**src/rtl/uart_pkg.sv**
```systemverilog
// Shared types, widths and the parity helper for the UART transmit serializer.
package uart_pkg;

  localparam int UART_DATA_W = 8;
  localparam int UART_DIV_W  = 16;

  typedef enum logic [2:0] {
    IDLE   = 3'd0,
    START  = 3'd1,
    DATA   = 3'd2,
    PARITY = 3'd3,
    STOP   = 3'd4
  } tx_state_e;

  // Even parity is the XOR of the data bits; odd sense inverts it.
  function automatic logic parity_bit(input logic [UART_DATA_W-1:0] data, input logic odd);
    return (^data) ^ odd;
  endfunction

endpackage

```
**src/rtl/uart_tx_serializer_if.sv**
```systemverilog
// FIFO-side handshake of the UART transmit serializer: enable, show-ahead head and pop strobe.
interface uart_tx_serializer_if
  import uart_pkg::*;
#(
  parameter int DATA_W = UART_DATA_W
);

  logic              tx_en_i;
  logic              fifo_empty_i;
  logic [DATA_W-1:0] fifo_data_i;
  logic              fifo_rd_o;

  modport master (
    output tx_en_i,
    output fifo_empty_i,
    output fifo_data_i,
    input  fifo_rd_o
  );

  modport slave (
    input  tx_en_i,
    input  fifo_empty_i,
    input  fifo_data_i,
    output fifo_rd_o
  );

endinterface

```
**src/rtl/uart_baud_gen.sv**
```systemverilog
// Per-bit down-counter: bit_end marks the last clock of each bit, then reloads from the latched divisor.
module uart_baud_gen #(
  parameter int DIV_W = 16
) (
  input  logic             clk,
  input  logic             rst_n,
  input  logic             start,
  input  logic             run,
  input  logic [DIV_W-1:0] start_div,
  input  logic [DIV_W-1:0] div,
  output logic             bit_end
);

  logic [DIV_W-1:0] cnt_r;

  assign bit_end = run && (cnt_r == '0);

  // Count down through each bit; a frame start preloads from the divisor being latched.
  always_ff @(posedge clk or negedge rst_n) begin
    if (!rst_n) begin
      cnt_r <= '0;
    end else if (start) begin
      cnt_r <= start_div - DIV_W'(1);
    end else if (bit_end) begin
      cnt_r <= div - DIV_W'(1);
    end else if (run) begin
      cnt_r <= cnt_r - DIV_W'(1);
    end else begin
      cnt_r <= cnt_r;
    end
  end

endmodule

```
**src/rtl/uart_tx_serializer.sv**
```systemverilog
// UART transmit back end: pops the FIFO and sends start, 8 data bits LSB-first, optional parity, 1/2 stops.
// Parity stage is built only when UART_TX_PARITY_EN is defined.
module uart_tx_serializer
  import uart_pkg::*;
#(
  parameter int DATA_W = UART_DATA_W,
  parameter int DIV_W  = UART_DIV_W
) (
  input  logic                 clk_i,
  input  logic                 rst_ni,
  uart_tx_serializer_if.slave  fifo,
  input  logic [DIV_W-1:0]     baud_div_i,
  input  logic                 stop2_i,
  input  logic                 parity_odd_i,
  output logic                 tx_o,
  output logic                 busy_o,
  output logic                 done_tx_o
);

  localparam int IDX_W = $clog2(DATA_W);

  localparam logic [2:0] ST_IDLE   = IDLE;
  localparam logic [2:0] ST_START  = START;
  localparam logic [2:0] ST_DATA   = DATA;
  localparam logic [2:0] ST_PARITY = PARITY;
  localparam logic [2:0] ST_STOP   = STOP;

  logic [2:0]        state_r, state_n;
  logic [DATA_W-1:0] shift_r, shift_n;
  logic [IDX_W-1:0]  idx_r, idx_n;
  logic              second_r, second_n;
  logic              tx_r, tx_n;
  logic              busy_r, busy_n;
  logic              done_r, done_n;
  logic              ready_r, stop2_r, parity_r;
  logic [DIV_W-1:0]  div_r, div_eff_s;
  logic              pop_s, bit_end_s, par_s;

`ifdef UART_TX_PARITY_EN
  localparam logic HAS_PARITY = 1'b1;
  assign par_s = parity_bit(fifo.fifo_data_i, parity_odd_i);
`else
  localparam logic HAS_PARITY = 1'b0;
  logic unused_parity_s;
  assign unused_parity_s = parity_odd_i;
  assign par_s           = 1'b0;
`endif

  // ready_r keeps the pop strobe low while reset is held and for the first clock after it.
  assign pop_s     = ready_r && (state_r == ST_IDLE) && fifo.tx_en_i && !fifo.fifo_empty_i;
  assign div_eff_s = (baud_div_i == '0) ? DIV_W'(1) : baud_div_i;

  assign fifo.fifo_rd_o = pop_s;
  assign tx_o           = tx_r;
  assign busy_o         = busy_r;
  assign done_tx_o      = done_r;

  uart_baud_gen #(.DIV_W(DIV_W)) u_baud (
    .clk       (clk_i),
    .rst_n     (rst_ni),
    .start     (pop_s),
    .run       (busy_r),
    .start_div (div_eff_s),
    .div       (div_r),
    .bit_end   (bit_end_s)
  );

  // Frame sequencing: the next line level is registered together with the state.
  always_comb begin
    state_n  = state_r;
    shift_n  = shift_r;
    idx_n    = idx_r;
    second_n = second_r;
    tx_n     = tx_r;
    busy_n   = busy_r;
    done_n   = 1'b0;
    case (state_r)
      ST_IDLE: begin
        tx_n = 1'b1;
        if (pop_s) begin
          state_n  = ST_START;
          shift_n  = fifo.fifo_data_i;
          idx_n    = '0;
          second_n = 1'b0;
          tx_n     = 1'b0;
          busy_n   = 1'b1;
        end else begin
          busy_n = 1'b0;
        end
      end
      ST_START: begin
        if (bit_end_s) begin
          state_n = ST_DATA;
          tx_n    = shift_r[0];
          shift_n = shift_r >> 1;
        end else begin
          state_n = ST_START;
        end
      end
      ST_DATA: begin
        if (bit_end_s) begin
          idx_n = idx_r + IDX_W'(1);
          if (idx_r == IDX_W'(DATA_W - 1)) begin
            if (HAS_PARITY) begin
              state_n = ST_PARITY;
              tx_n    = parity_r;
            end else begin
              state_n = ST_STOP;
              tx_n    = 1'b1;
            end
          end else begin
            tx_n    = shift_r[0];
            shift_n = shift_r >> 1;
          end
        end else begin
          state_n = ST_DATA;
        end
      end
      ST_PARITY: begin
        if (bit_end_s) begin
          state_n = ST_STOP;
          tx_n    = 1'b1;
        end else begin
          state_n = ST_PARITY;
        end
      end
      ST_STOP: begin
        tx_n = 1'b1;
        if (bit_end_s) begin
          if (stop2_r && !second_r) begin
            second_n = 1'b1;
          end else begin
            state_n  = ST_IDLE;
            second_n = 1'b0;
            busy_n   = 1'b0;
            done_n   = 1'b1;
          end
        end else begin
          state_n = ST_STOP;
        end
      end
      default: begin
        state_n = ST_IDLE;
        tx_n    = 1'b1;
        busy_n  = 1'b0;
      end
    endcase
  end

  // State, shifter and line registers; frame settings are frozen at the pop.
  always_ff @(posedge clk_i or negedge rst_ni) begin
    if (!rst_ni) begin
      state_r  <= ST_IDLE;
      shift_r  <= '0;
      idx_r    <= '0;
      second_r <= 1'b0;
      tx_r     <= 1'b1;
      busy_r   <= 1'b0;
      done_r   <= 1'b0;
      ready_r  <= 1'b0;
      div_r    <= '0;
      stop2_r  <= 1'b0;
      parity_r <= 1'b0;
    end else begin
      state_r  <= state_n;
      shift_r  <= shift_n;
      idx_r    <= idx_n;
      second_r <= second_n;
      tx_r     <= tx_n;
      busy_r   <= busy_n;
      done_r   <= done_n;
      ready_r  <= 1'b1;
      if (pop_s) begin
        div_r    <= div_eff_s;
        stop2_r  <= stop2_i;
        parity_r <= par_s;
      end else begin
        div_r    <= div_r;
        stop2_r  <= stop2_r;
        parity_r <= parity_r;
      end
    end
  end

endmodule
```
**src/flat_wrapper.sv**
```systemverilog
// flat-port wrapper written by rule: the top's interface ports become plain ports
module uart_tx_serializer_flat import uart_pkg::*;
#(
  parameter int DATA_W = UART_DATA_W,
  parameter int DIV_W  = UART_DIV_W
)
  (clk_i, rst_ni, baud_div_i, stop2_i, parity_odd_i, tx_o, busy_o, done_tx_o, fifo_tx_en_i, fifo_fifo_empty_i, fifo_fifo_data_i, fifo_fifo_rd_o);
  uart_tx_serializer_if #(.DATA_W(DATA_W)) fifo_i ();
  input  logic clk_i;
  input  logic rst_ni;
  input  logic [DIV_W-1:0] baud_div_i;
  input  logic stop2_i;
  input  logic parity_odd_i;
  output logic tx_o;
  output logic busy_o;
  output logic done_tx_o;
  input wire logic [$bits(fifo_i.tx_en_i)-1:0] fifo_tx_en_i;
  input wire logic [$bits(fifo_i.fifo_empty_i)-1:0] fifo_fifo_empty_i;
  input wire logic [$bits(fifo_i.fifo_data_i)-1:0] fifo_fifo_data_i;
  output wire logic [$bits(fifo_i.fifo_rd_o)-1:0] fifo_fifo_rd_o;
  assign fifo_i.tx_en_i = fifo_tx_en_i;
  assign fifo_i.fifo_empty_i = fifo_fifo_empty_i;
  assign fifo_i.fifo_data_i = fifo_fifo_data_i;
  assign fifo_fifo_rd_o = fifo_i.fifo_rd_o;
  uart_tx_serializer #(.DATA_W(DATA_W), .DIV_W(DIV_W)) u_core (.clk_i(clk_i), .rst_ni(rst_ni), .fifo(fifo_i), .baud_div_i(baud_div_i), .stop2_i(stop2_i), .parity_odd_i(parity_odd_i), .tx_o(tx_o), .busy_o(busy_o), .done_tx_o(done_tx_o));
endmodule
```
**config.mk**
```make
export PLATFORM = ihp-sg13g2
export DESIGN_NAME = uart_tx_serializer_flat
export DESIGN_NICKNAME = d
export VERILOG_FILES = /design/src/rtl/uart_pkg.sv /design/src/rtl/uart_tx_serializer_if.sv /design/src/rtl/uart_baud_gen.sv /design/src/rtl/uart_tx_serializer.sv /design/src/flat_wrapper.sv
export SDC_FILE = /design/constraint.sdc
export NUM_CORES = 1
export LEC_CHECK = 0
export ABC_AREA = 0
export BUFFER_PORTS_ARGS = -buffer_cell sg13g2_buf_4
export CORE_MARGIN = 17
export CORE_UTILIZATION = 55
export DETAILED_ROUTE_END_ITERATION = 8
export PLACE_DENSITY = 0.88
export SLEW_MARGIN = 40
export SYNTH_ARGS = -nofsm -noshare
export SYNTH_HDL_FRONTEND = slang
export SYNTH_SLANG_ARGS = --single-unit
```
**constraint.sdc**
```tcl
create_clock -name clk_i -period 3.41 [get_ports clk_i]
set_input_delay 0.682 -clock clk_i [delete_from_list [all_inputs] [get_ports clk_i]]
set_output_delay 0.682 -clock clk_i [all_outputs]
set_load 0.01 [all_outputs]
```
# Word-level counts from Yosys, hierarchy flattened
# Index checks and enable logic that the tools add are counted.
# op_classes
n_addsub	4
n_mux	37
bitwise_logic	1
n_eq_ne	14
n_reduce_logical	21
# ops
op	n
2-to-1 mux 16 bit	4
subtractor 16 x 1 -> 16 bit, second input constant	3
zero test 16 bit	2
2-to-1 mux 8 bit	4
2-to-1 mux 3 bit	8
case mux 8 bit (3 select lines)	1
case mux 3 bit (5 select lines)	1
AND reduction 3 bit	5
2-to-1 mux 1 bit	14
!= test 2 x 1 -> 1 bit, second input constant	4
== test 3 x 2 -> 1 bit, second input constant	2
== test 3 bit, second input constant	2
!= test 2 bit, second input constant	3
!= test 3 bit, second input constant	2
case mux 3 bit (2 select lines)	1
nonzero test 3 bit	2
logical AND 1 bit	5
AND reduction 5 bit	1
case mux 1 bit (4 select lines)	1
nonzero test 2 bit	2
adder 3 x 1 -> 3 bit, second input constant	1
== test 3 x 1 -> 1 bit, second input constant	1
zero test 3 bit	1
case mux 1 bit (3 select lines)	1
5 further kinds	6
# totals
input_bits	30
word_cells	88
register_bits	52
output_inout_bits	4

# Logic depth before layout (Yosys ltp)
# Gate-level depths: netlist (run 1).
# depth
depth_word	6
mapped_depth	12
depth_no_buf	8

# Cells and area by module
# Synthesis (run 1) repeated with hierarchy kept, for this count alone.
# hier_totals
cells_unflattened	330
hier_area_um2	5773.3
# by_module_without_submodules
module	seq_area_each_um2	n_inst	cells_each	area_per_inst_um2
uart_tx_serializer	1763.6	1	136	3030.0
uart_baud_gen	783.8	1	194	2743.3

# Worst setup path after synthesis (run 1)
# Ideal clock, no wire load.
# synth_timing
path_kind	input to output
from	input port fifo_fifo_empty_i
to	output port fifo_fifo_rd_o
slack_ps	1054
path_buffers	6
arrival_time_ps	1674
path_stages	9
required_time_ps	2728
cell_sequence	nand3b_1 -> buf_1 -> or2_1 -> buf_4 -> inv_2 -> buf_8 -> buf_2 -> buf_1 -> buf_1
# synth_via
elab_chain_len	2
# synth_lines
item	line	rtl
start: declaration	flat_wrapper.sv:18	input wire logic [$bits(fifo_i.fifo_empty_i)-1:0] fifo_fifo_empty_i;
zero test 1 bit	uart_tx_serializer.sv:50	assign pop_s = ready_r && (state_r == ST_IDLE) && fifo.tx_en_i && !fifo.fifo_empty_i;
logical AND 1 bit	uart_tx_serializer.sv:50	
end: declaration	flat_wrapper.sv:20	output wire logic [$bits(fifo_i.fifo_rd_o)-1:0] fifo_fifo_rd_o;
# Every way passes these cells.

# Worst setup path after layout (run 1)
# Same ends and word-level chain as after synthesis.

==> results of run 1 <==
synthesized netlist by cell type (all sizes together):
| cell | number | area share |
|---|---|---|
| a21o | 14 | 0.032 |
| a21oi | 34 | 0.055 |
| a221oi | 9 | 0.023 |
| a22oi | 6 | 0.012 |
| and2 | 13 | 0.021 |
| and3 | 2 | 0.0045 |
| and4 | 3 | 0.0077 |
| buf | 20 | 0.039 |
| dfrbpq | 52 | 0.45 |
| inv | 23 | 0.023 |
| mux2 | 8 | 0.026 |
| nand2 | 30 | 0.039 |
| nand2b | 15 | 0.024 |
| nand3 | 7 | 0.011 |
| nand3b | 2 | 0.0045 |
| nand4 | 6 | 0.012 |
| nor2 | 28 | 0.037 |
| nor2b | 13 | 0.021 |
| nor3 | 15 | 0.025 |
| nor4 | 18 | 0.037 |
| o21ai | 37 | 0.059 |
| or2 | 4 | 0.0064 |
| or3 | 1 | 0.0023 |
| or4 | 2 | 0.0051 |
| tiehi | 1 | 0.0013 |
| xnor2 | 6 | 0.015 |
| xor2 | 3 | 0.0077 |
cell type report:
class | instances | area, sq um
clock buffer | 9 | 131
multi-input combinational | 276 | 2740
inverter | 23 | 127
clock inverter | 4 | 21.8
tie | 1 | 7.26
fill | 515 | 3660
timing repair buffer | 61 | 675
sequential | 52 | 2550
metal layers:
layer	routed length, um	GRT usage
Metal3	4300	0.127
Metal5	66	0
Metal4	767	0.00360
Metal2	5510	0.221
flip-flops by register name, summed over array words and instances, names as in the netlist, 3 cells and up:
name,cells
u_core.u_baud.cnt_r,16
u_core.div_r,16
u_core.shift_r,8
u_core.state_r,3
u_core.idx_r,3
through the flow:
stage,total power (W),setup WS (ps),util
floorplan,0.00146,1050,-
global placement,0.00157,864,0.616
detailed placement,0.00159,759,0.616
CTS,0.00182,866,0.631
global route,0.00192,784,0.631
finish,0.00182,901,0.631
cells by family (layout without fill, tap and decap cells):
kind of cell / Yosys count / count (layout) / share of synthesized area
muxes: 8 / 8 / 0.0257
and+or+nand+nor: 159 / 159 / 0.257
other: 1 / 1 / 0.00129
DFF: 52 / 52 / 0.451
buffers and inverters: 43 / 97 / 0.0617
AOI/OAI and AO/OA: 100 / 100 / 0.180
xor gates and xnor gates: 9 / 9 / 0.0231
critical path, delay by kind of cell:
kind                   cells  cell delay (ps)
buffers and inverters      5              640
and+or+nand+nor            2              510
final timing paths:
check,from,endpoint,slack [ps]
setup / recovery,fifo_fifo_empty_i,fifo_fifo_rd_o,900
hold / removal,u_core.div_r[0],u_core.div_r[0],300
max in group asynchronous,rst_ni,u_core.div_r[2],2240
min in group asynchronous,rst_ni,u_core.u_baud.cnt_r[8],650
setup reg to reg,u_core.u_baud.cnt_r[14],u_core.u_baud.cnt_r[15],1310
hold reg to reg,u_core.div_r[0],u_core.div_r[0],300
report_power, final:
group	switching, W	internal, W	total, W
Sequential	0.0000974	0.00107	0.00117
Clock	0.000134	0.000101	0.000235
Combinational	0.000222	0.000200	0.000423
==> flow_summary.yaml, run 1 <==
global_route:
  gr-usage-all-layers: 0.0848
  antenna_found_initial: 0
  grt_first_pass_wirelength_mm: 17.8
  grt_pass1_vias: 2893
  overflow: 0
  grt_max_degree: 9
place:
  place_area_sq_mm: 0.00610
  dp.cells: 413
  place.gp.congestion: 0.477
  place_hpwl_mm: 8.44
  port_buffers: 32
finish:
  mostFrequentLayoutCell: "dfrbpq_1"
  layout.nets: 454
  fin_area_sq_mm: 0.00625
  layout-drive-gt1-share: 0.106
  layout_common_cells: "52 x dfrbpq_1, 41 x buf_4, 37 x o21ai_1"
  n_antenna_cell: 0
  syn2layout_area_growth_pct: 10.7
  instances_no_fill: 426
timing:
  finClkSkew_ps: 6.88
  slew_headroom: 0.811
  report.final.slew_viol_count: 0
  tightest_slew_ps: 474
  fmax_mhz: 399
  finalHoldViolations: 0
  fin_crit_sh: 0.736
  rsz0062_at_grt: "no"
  drv_fanout: 0
  timing.hold.ws_ps: 300
  min_period_ps: 2510
  final.setup.tns_ps: 0
  setup_viol: 0
detailed_routing:
  drt_iter0_drc: 249
  ant_nets: 0
  vias_per_cell: 6.82
  drcViolationCount: 0
  first_pass_iters: 4
  wl_mm: 10.6
  routedWlPerCell_um: 25.0
  vias: 2905
worst_setup_path:
  cpPeakStageDelay_ps: 290
  crit_arrival_ps: 1830
  cp_max_fo: 8
  worstPathRequired_ps: 2730
  cp-end-kind: "output pin"
  worst_setup_path_start_kind: "input pin"
  reg2reg_depth: 7
  crit_path_top_delay_cell: "nand3b_1"
  path_cells: "buf_4 > nand3b_1 > or2_1 > inv_2 > buf_1 > buf_1 > buf_4"
  path_class: "input pin to output pin"
floorplan:
  die_area_sq_mm: 0.0183
  core.rowCount: 26
  die_y_um: 135
  io_pins: 34
  tap_cells: 0
  initial_core_util: 0.570
  chipWidth_um: 135
  design.core.area_sq_mm: 0.00991
power:
  peakVddDrop_mv: 1.98
  total_leakage_power_nw: 261
  p_per_area_mw_per_mm2: 292
clocking:
  cts_setup_buffers: 0
  numClockSinks: 52
  root_buffer: "buf_4"
  postCtsResizedCells: 0
  cts_buffers: 9
  cts_buffer_depth: 2
  cts.htree.levels: 3
  hold_buffers: 0
  clk_latency_ps: 230
  cts_tree: "done"
  clk_pin_slew_worst_paths_ps: 50
synth:
  ys_seq_area_frac: 0.451
  synth_nets: 402
  synth_cells: 372
  yosysWarnings: 1
  synth.distinct_cells: 34
  ys_seq_elements: 52
  avgSynthCellArea_sq_um: 15.2
  syn-cell-area_sq_mm: 0.00564
min_path:
  hold_class: "register to register"
  whs_path_depth: 2
status:
  outcome: "complete, no violations"
run:
  max_cap_viol_count: 0
Power figures use the tool's default switching activity.
==> run 2, diff against run 1 <==
clock period = 2.6 ns   (was 3.41 ns; I/O delays follow)
==> run 2 against run 1 <==
  * Combinational power grew 31%
  * Utilization rose by 0.33 points
  * Total power rose by 32%
  * Global-route usage fell by 0.39 points
  * Wire length fell by 1.5%
  * Via count decreased by 2.8%
  * Critical path type unchanged
  * Hold slack lost 1.9 ps
  * Register-to-register slack worse by 700 ps
  * Sequential power increased by 31%
  * Critical path depth is the same
==> flow_summary.yaml, run 2 (synthesis results as in run 1) <==
status:
  outcome: "complete, no violations"
floorplan:
  die_area_sq_mm: 0.0183
  chipWidth_um: 135
  tap_cells: 0
  die_y_um: 135
  initial_core_util: 0.570
  io_pins: 34
  core.rowCount: 26
  design.core.area_sq_mm: 0.00991
detailed_routing:
  drcViolationCount: 0
  vias: 2825
  ant_nets: 0
  vias_per_cell: 6.57
  first_pass_iters: 4
  wl_mm: 10.5
  routedWlPerCell_um: 24.4
  drt_iter0_drc: 237
min_path:
  whs_path_depth: 2
  hold_class: "register to register"
  hp-start: "u_core.shift_r[7]"
  holdPathEnd: "u_core.shift_r[7]"
clocking:
  clk_pin_slew_worst_paths_ps: 50
  clk_latency_ps: 230
  root_buffer: "buf_4"
  cts_tree: "done"
  cts_buffers: 9
  numClockSinks: 52
  postCtsResizedCells: 0
  cts_setup_buffers: 0
  cts_buffer_depth: 2
  cts.htree.levels: 3
  hold_buffers: 0
global_route:
  grt_first_pass_wirelength_mm: 16.9
  overflow: 0
  gr-usage-all-layers: 0.0809
  grt_pass1_vias: 2757
  antenna_found_initial: 0
  grt_max_degree: 9
finish:
  n_antenna_cell: 0
  syn2layout_area_growth_pct: 11.3
  reg.largest.list: "u_core.div_r: 16 flops, u_core.u_baud.cnt_r: 16 flops, u_core.shift_r: 8 flops"
  layout_common_cells: "52 x dfrbpq_1, 41 x buf_4, 37 x o21ai_1"
  nFillCells: 520
  layout-drive-gt1-share: 0.109
  mostFrequentLayoutCell: "dfrbpq_1"
  instances_no_fill: 430
  layout.nets: 458
worst_setup_path:
  path_class: "input pin to output pin"
  crit_arrival_ps: 1590
  crit_path_top_delay_cell: "or2_1"
  reg2reg_depth: 8
  path_buf_inv: 5
  ff2ff_setup_slack_ps: 610
  path_cells: "buf_4 > nand3b_1 > or2_1 > inv_2 > buf_1 > buf_1 > buf_4"
  cp_max_fo: 8
  worst_setup_path_start_kind: "input pin"
  reg2reg_to: "u_core.u_baud.cnt_r[15]"
  worstPathRequired_ps: 2080
  cp-end-kind: "output pin"
  critical_path.top_delay_family: "buffers and inverters"
  cpPeakStageDelay_ps: 210
  r2r_start: "u_core.state_r[2]"
timing:
  fmax_mhz: 474
  final.setup.tns_ps: 0
  drv_fanout: 0
  slew_headroom: 0.808
  tightest_slew_ps: 483
  finClkSkew_ps: 7.87
  report.final.slew_viol_count: 0
  finalHoldViolations: 0
  rsz0062_at_grt: "no"
  setup_viol: 0
  min_period_ps: 2110
  fin_crit_sh: 0.811
power:
  total_leakage_power_nw: 259
  clockPowerShare: 0.129
  comb_power_share: 0.232
  peakVddDrop_mv: 3.33
  p_int_w: 0.00180
  swShare: 0.251
  p_per_area_mw_per_mm2: 382
  sequentialPowerShare: 0.639
  p_switching_w: 0.000602
place:
  port_buffers: 32
  dp.cells: 417
  place.gp.congestion: 0.479
  place_hpwl_mm: 8.26
run:
  max_cap_viol_count: 0
==> run 2: per-stage QoR <==
step           cell area [sq um]  hold slack [ps]  setup slack, ps   util  power [W]
2_1_floorplan               5640              266              568      -    0.00191
3_3_place_gp                6130              282              381  0.619    0.00206
3_5_place_dp                6130              284              331  0.619    0.00209
4_1_cts                     6280              298              485  0.634    0.00240
5_1_grt                     6280              313              363  0.634    0.00252
6_report                    6280              298              491  0.634    0.00240
==> run 2: layout make-up <==
cell class                      count  area [sq um]  share of cell area
Clock inverter                      4          21.8             0.00347
Timing Repair Buffer               65           708               0.113
Inverter                           23           127              0.0202
Tie cell                            1          7.26             0.00116
Multi-Input combinational cell    276          2740               0.436
Clock buffer                        9           131              0.0208
Sequential cell                    52          2550               0.405
==> run 2: worst reg2reg max path, stage by stage, from the launching register on <==
cell and delay, ps:
dfrbpq_1 210, or3_1 200, or2_1 210, buf_2 140
and2_1 100, a221oi_1 410, nand4_1 320, nor4_1 190
nor4_1 90
==> run 2: layer usage <==
metal	GRT usage	wire [um]
Metal2	0.214	5540
Metal3	0.119	4390
Metal4	0.00205	537
Metal5	0	16
==> run 2: how the worst max path moves through the flow <==
stage	endpoint	start	cells past startpoint	slack, ps
detailed placement	u_core.u_baud.cnt_r[15]	fifo_fifo_empty_i	10	330
global placement	u_core.u_baud.cnt_r[14]	fifo_fifo_empty_i	9	380
finish	fifo_fifo_rd_o	fifo_fifo_empty_i	7	490
global route	fifo_fifo_rd_o	fifo_fifo_empty_i	7	360
CTS	fifo_fifo_rd_o	fifo_fifo_empty_i	7	480
floorplan	fifo_fifo_rd_o	fifo_fifo_empty_i	9	570
==> run 2: power groups by stage <==
stage          clock [W]  sequential (W)  combinational, W
2_1_floorplan          0         0.00150          0.000411
3_3_place_gp           0         0.00154          0.000521
3_5_place_dp           0         0.00155          0.000545
4_1_cts         0.000317         0.00153          0.000550
5_1_grt         0.000350         0.00155          0.000614
6_report        0.000311         0.00153          0.000556
==> run 3, diff against run 2 <==
CORE_UTILIZATION = 54   (was 55)
PLACE_DENSITY = 0.9   (was 0.88)
clock period = 1.9 ns   (was 2.6 ns; I/O delays follow)
==> run 3 against run 2 <==
  * Sequential share of layout area is 1.1 points lower
  * First-iteration DRC count is 15% higher
  * Global-route usage is 0.31 points higher
  * Largest power group unchanged
  * Highest routed layer unchanged
==> flow_summary.yaml, run 3 (synthesis results as in run 1) <==
floorplan:
  die_area_sq_mm: 0.0186
  chipWidth_um: 136
  die_y_um: 136
  initial_core_util: 0.564
  tap_cells: 0
  design.core.area_sq_mm: 0.0100
  core.rowCount: 26
  io_pins: 34
finish:
  syn2layout_area_growth_pct: 14.3
  layout_common_cells: "52 x dfrbpq_1, 44 x buf_1, 41 x buf_4"
  reg.largest.list: "u_core.div_r: 16 flops, u_core.u_baud.cnt_r: 16 flops, u_core.shift_r: 8 flops"
  layout.nets: 478
  nFillCells: 517
  mostFrequentLayoutCell: "dfrbpq_1"
  layout-drive-gt1-share: 0.122
  n_antenna_cell: 0
  fin_util: 0.645
power:
  p_per_area_mw_per_mm2: 519
  total_leakage_power_nw: 256
  peakVddDrop_mv: 6.07
clocking:
  root_buffer: "buf_4"
  clk_latency_ps: 240
  hold_buffers: 0
  numClockSinks: 52
  cts.htree.levels: 3
  cts_buffers: 9
  cts_buffer_depth: 2
  clk_pin_slew_worst_paths_ps: 50
  cts_tree: "done"
global_route:
  gr-usage-all-layers: 0.0840
  antenna_found_initial: 0
  overflow: 0
  grt_max_degree: 9
  grt_first_pass_wirelength_mm: 17.6
  grt_pass1_vias: 2905
timing:
  finalHoldViolations: 0
  final.setup.tns_ps: 0
  min_period_ps: 1810
  fmax_mhz: 553
  setup_viol: 0
  drv_fanout: 0
  report.final.slew_viol_count: 0
  fin_crit_sh: 0.952
  finClkSkew_ps: 7.44
  tightest_slew_ps: 329
  slew_headroom: 0.869
detailed_routing:
  vias: 2981
  ant_nets: 0
  wl_mm: 10.9
  drcViolationCount: 0
  first_pass_iters: 4
  routedWlPerCell_um: 24.2
  drt_iter0_drc: 273
  vias_per_cell: 6.62
place:
  port_buffers: 32
  place.gp.congestion: 0.492
  place_hpwl_mm: 8.54
worst_setup_path:
  worstPathRequired_ps: 2010
  crit_path_top_delay_cell: "dfrbpq_1"
  reg2reg_to: "u_core.u_baud.cnt_r[15]"
  cp_common_cell: "buf_1"
  cp_max_fo: 8
  ff2ff_setup_slack_ps: 90
  crit_arrival_ps: 1920
  path_class: "register to register"
  cpPeakStageDelay_ps: 240
  reg2reg_depth: 11
  r2r_start: "u_core.state_r[2]"
  cp-end-kind: "register"
  worst_setup_path_start_kind: "register"
  path_cells: "or3_1 > or2_1 > inv_2 > buf_2 > buf_1 > and2_1 > a221oi_1 > buf_1 > and3_1 > a21oi_1 > nor4_1"
status:
  outcome: "complete, no violations"
min_path:
  holdPathEnd: "u_core.div_r[8]"
  hold_class: "input pin to register"
  hp-start: "baud_div_i[8]"
  whs_path_depth: 3
run:
  max_cap_viol_count: 0
run 3: changes by cell type in the layout (fill, tap and decap cells not counted), sizes merged:
cell	previous run	this run
buf	74	94
run 3: how the worst max path moves through the flow:
stage,from,end,slack [ps],cells past startpoint
floorplan,fifo_fifo_empty_i,u_core.u_baud.cnt_r[14],90,11
global placement,fifo_fifo_empty_i,u_core.u_baud.cnt_r[6],-30,10
detailed placement,fifo_fifo_empty_i,u_core.u_baud.cnt_r[15],-60,10
CTS,u_core.state_r[2],u_core.u_baud.cnt_r[15],130,9
global route,u_core.state_r[2],u_core.u_baud.cnt_r[15],-10,11
finish,u_core.state_r[2],u_core.u_baud.cnt_r[15],90,11
run 3: metrics by stage:
stage                     hold slack [ps]  setup WS, ps  total power (W)  cells  area (sq um)
after detailed placement              294         -64.6          0.00290    434          6270
after floorplan                       266          88.7          0.00261    372          5640
after global routing                  281         -14.4          0.00352    450          6450
final                                 305          91.5          0.00335    450          6450
after CTS                             295           126          0.00332    447          6420
after global placement                283         -34.0          0.00284    434          6270
run 3: area by class of cell:
cell class / instances / area (sq um) / area share
clock inverters: 4 / 21.8 / 0.00337
multi-input cells: 276 / 2750 / 0.427
repair buffers: 85 / 865 / 0.134
clock buffers: 9 / 131 / 0.0202
tie cells: 1 / 7.26 / 0.00112
flip-flops and latches: 52 / 2550 / 0.395
inverters: 23 / 127 / 0.0197
run 3: report_power, final:
| part | switching [W] | internal (W) |
|---|---|---|
| Sequential | 0.000184 | 0.00192 |
| Combinational | 0.000421 | 0.000393 |
| Clock | 0.000250 | 0.000181 |
| Total | 0.000854 | 0.00249 |
run 3: metal layers:
layer   routed length (um)  global-route usage
Metal2                5660               0.217
Metal3                4440               0.122
Metal4                 781             0.00942
Metal5                  18                   0
run 3: worst max-delay path: cells and delay by family (launching register included):
kind / cells / cell delay, ps
buffers and inverters: 4 / 470
AO/OA/AOI/OAI: 2 / 250
AND/OR/NAND/NOR: 5 / 700
flip-flops: 1 / 240
run 3: what timing repair did:
item	4_1_cts	5_1_grt
setup buffers	0	3
endpoints found under the setup margin	0	5
gates resized for setup	0	1
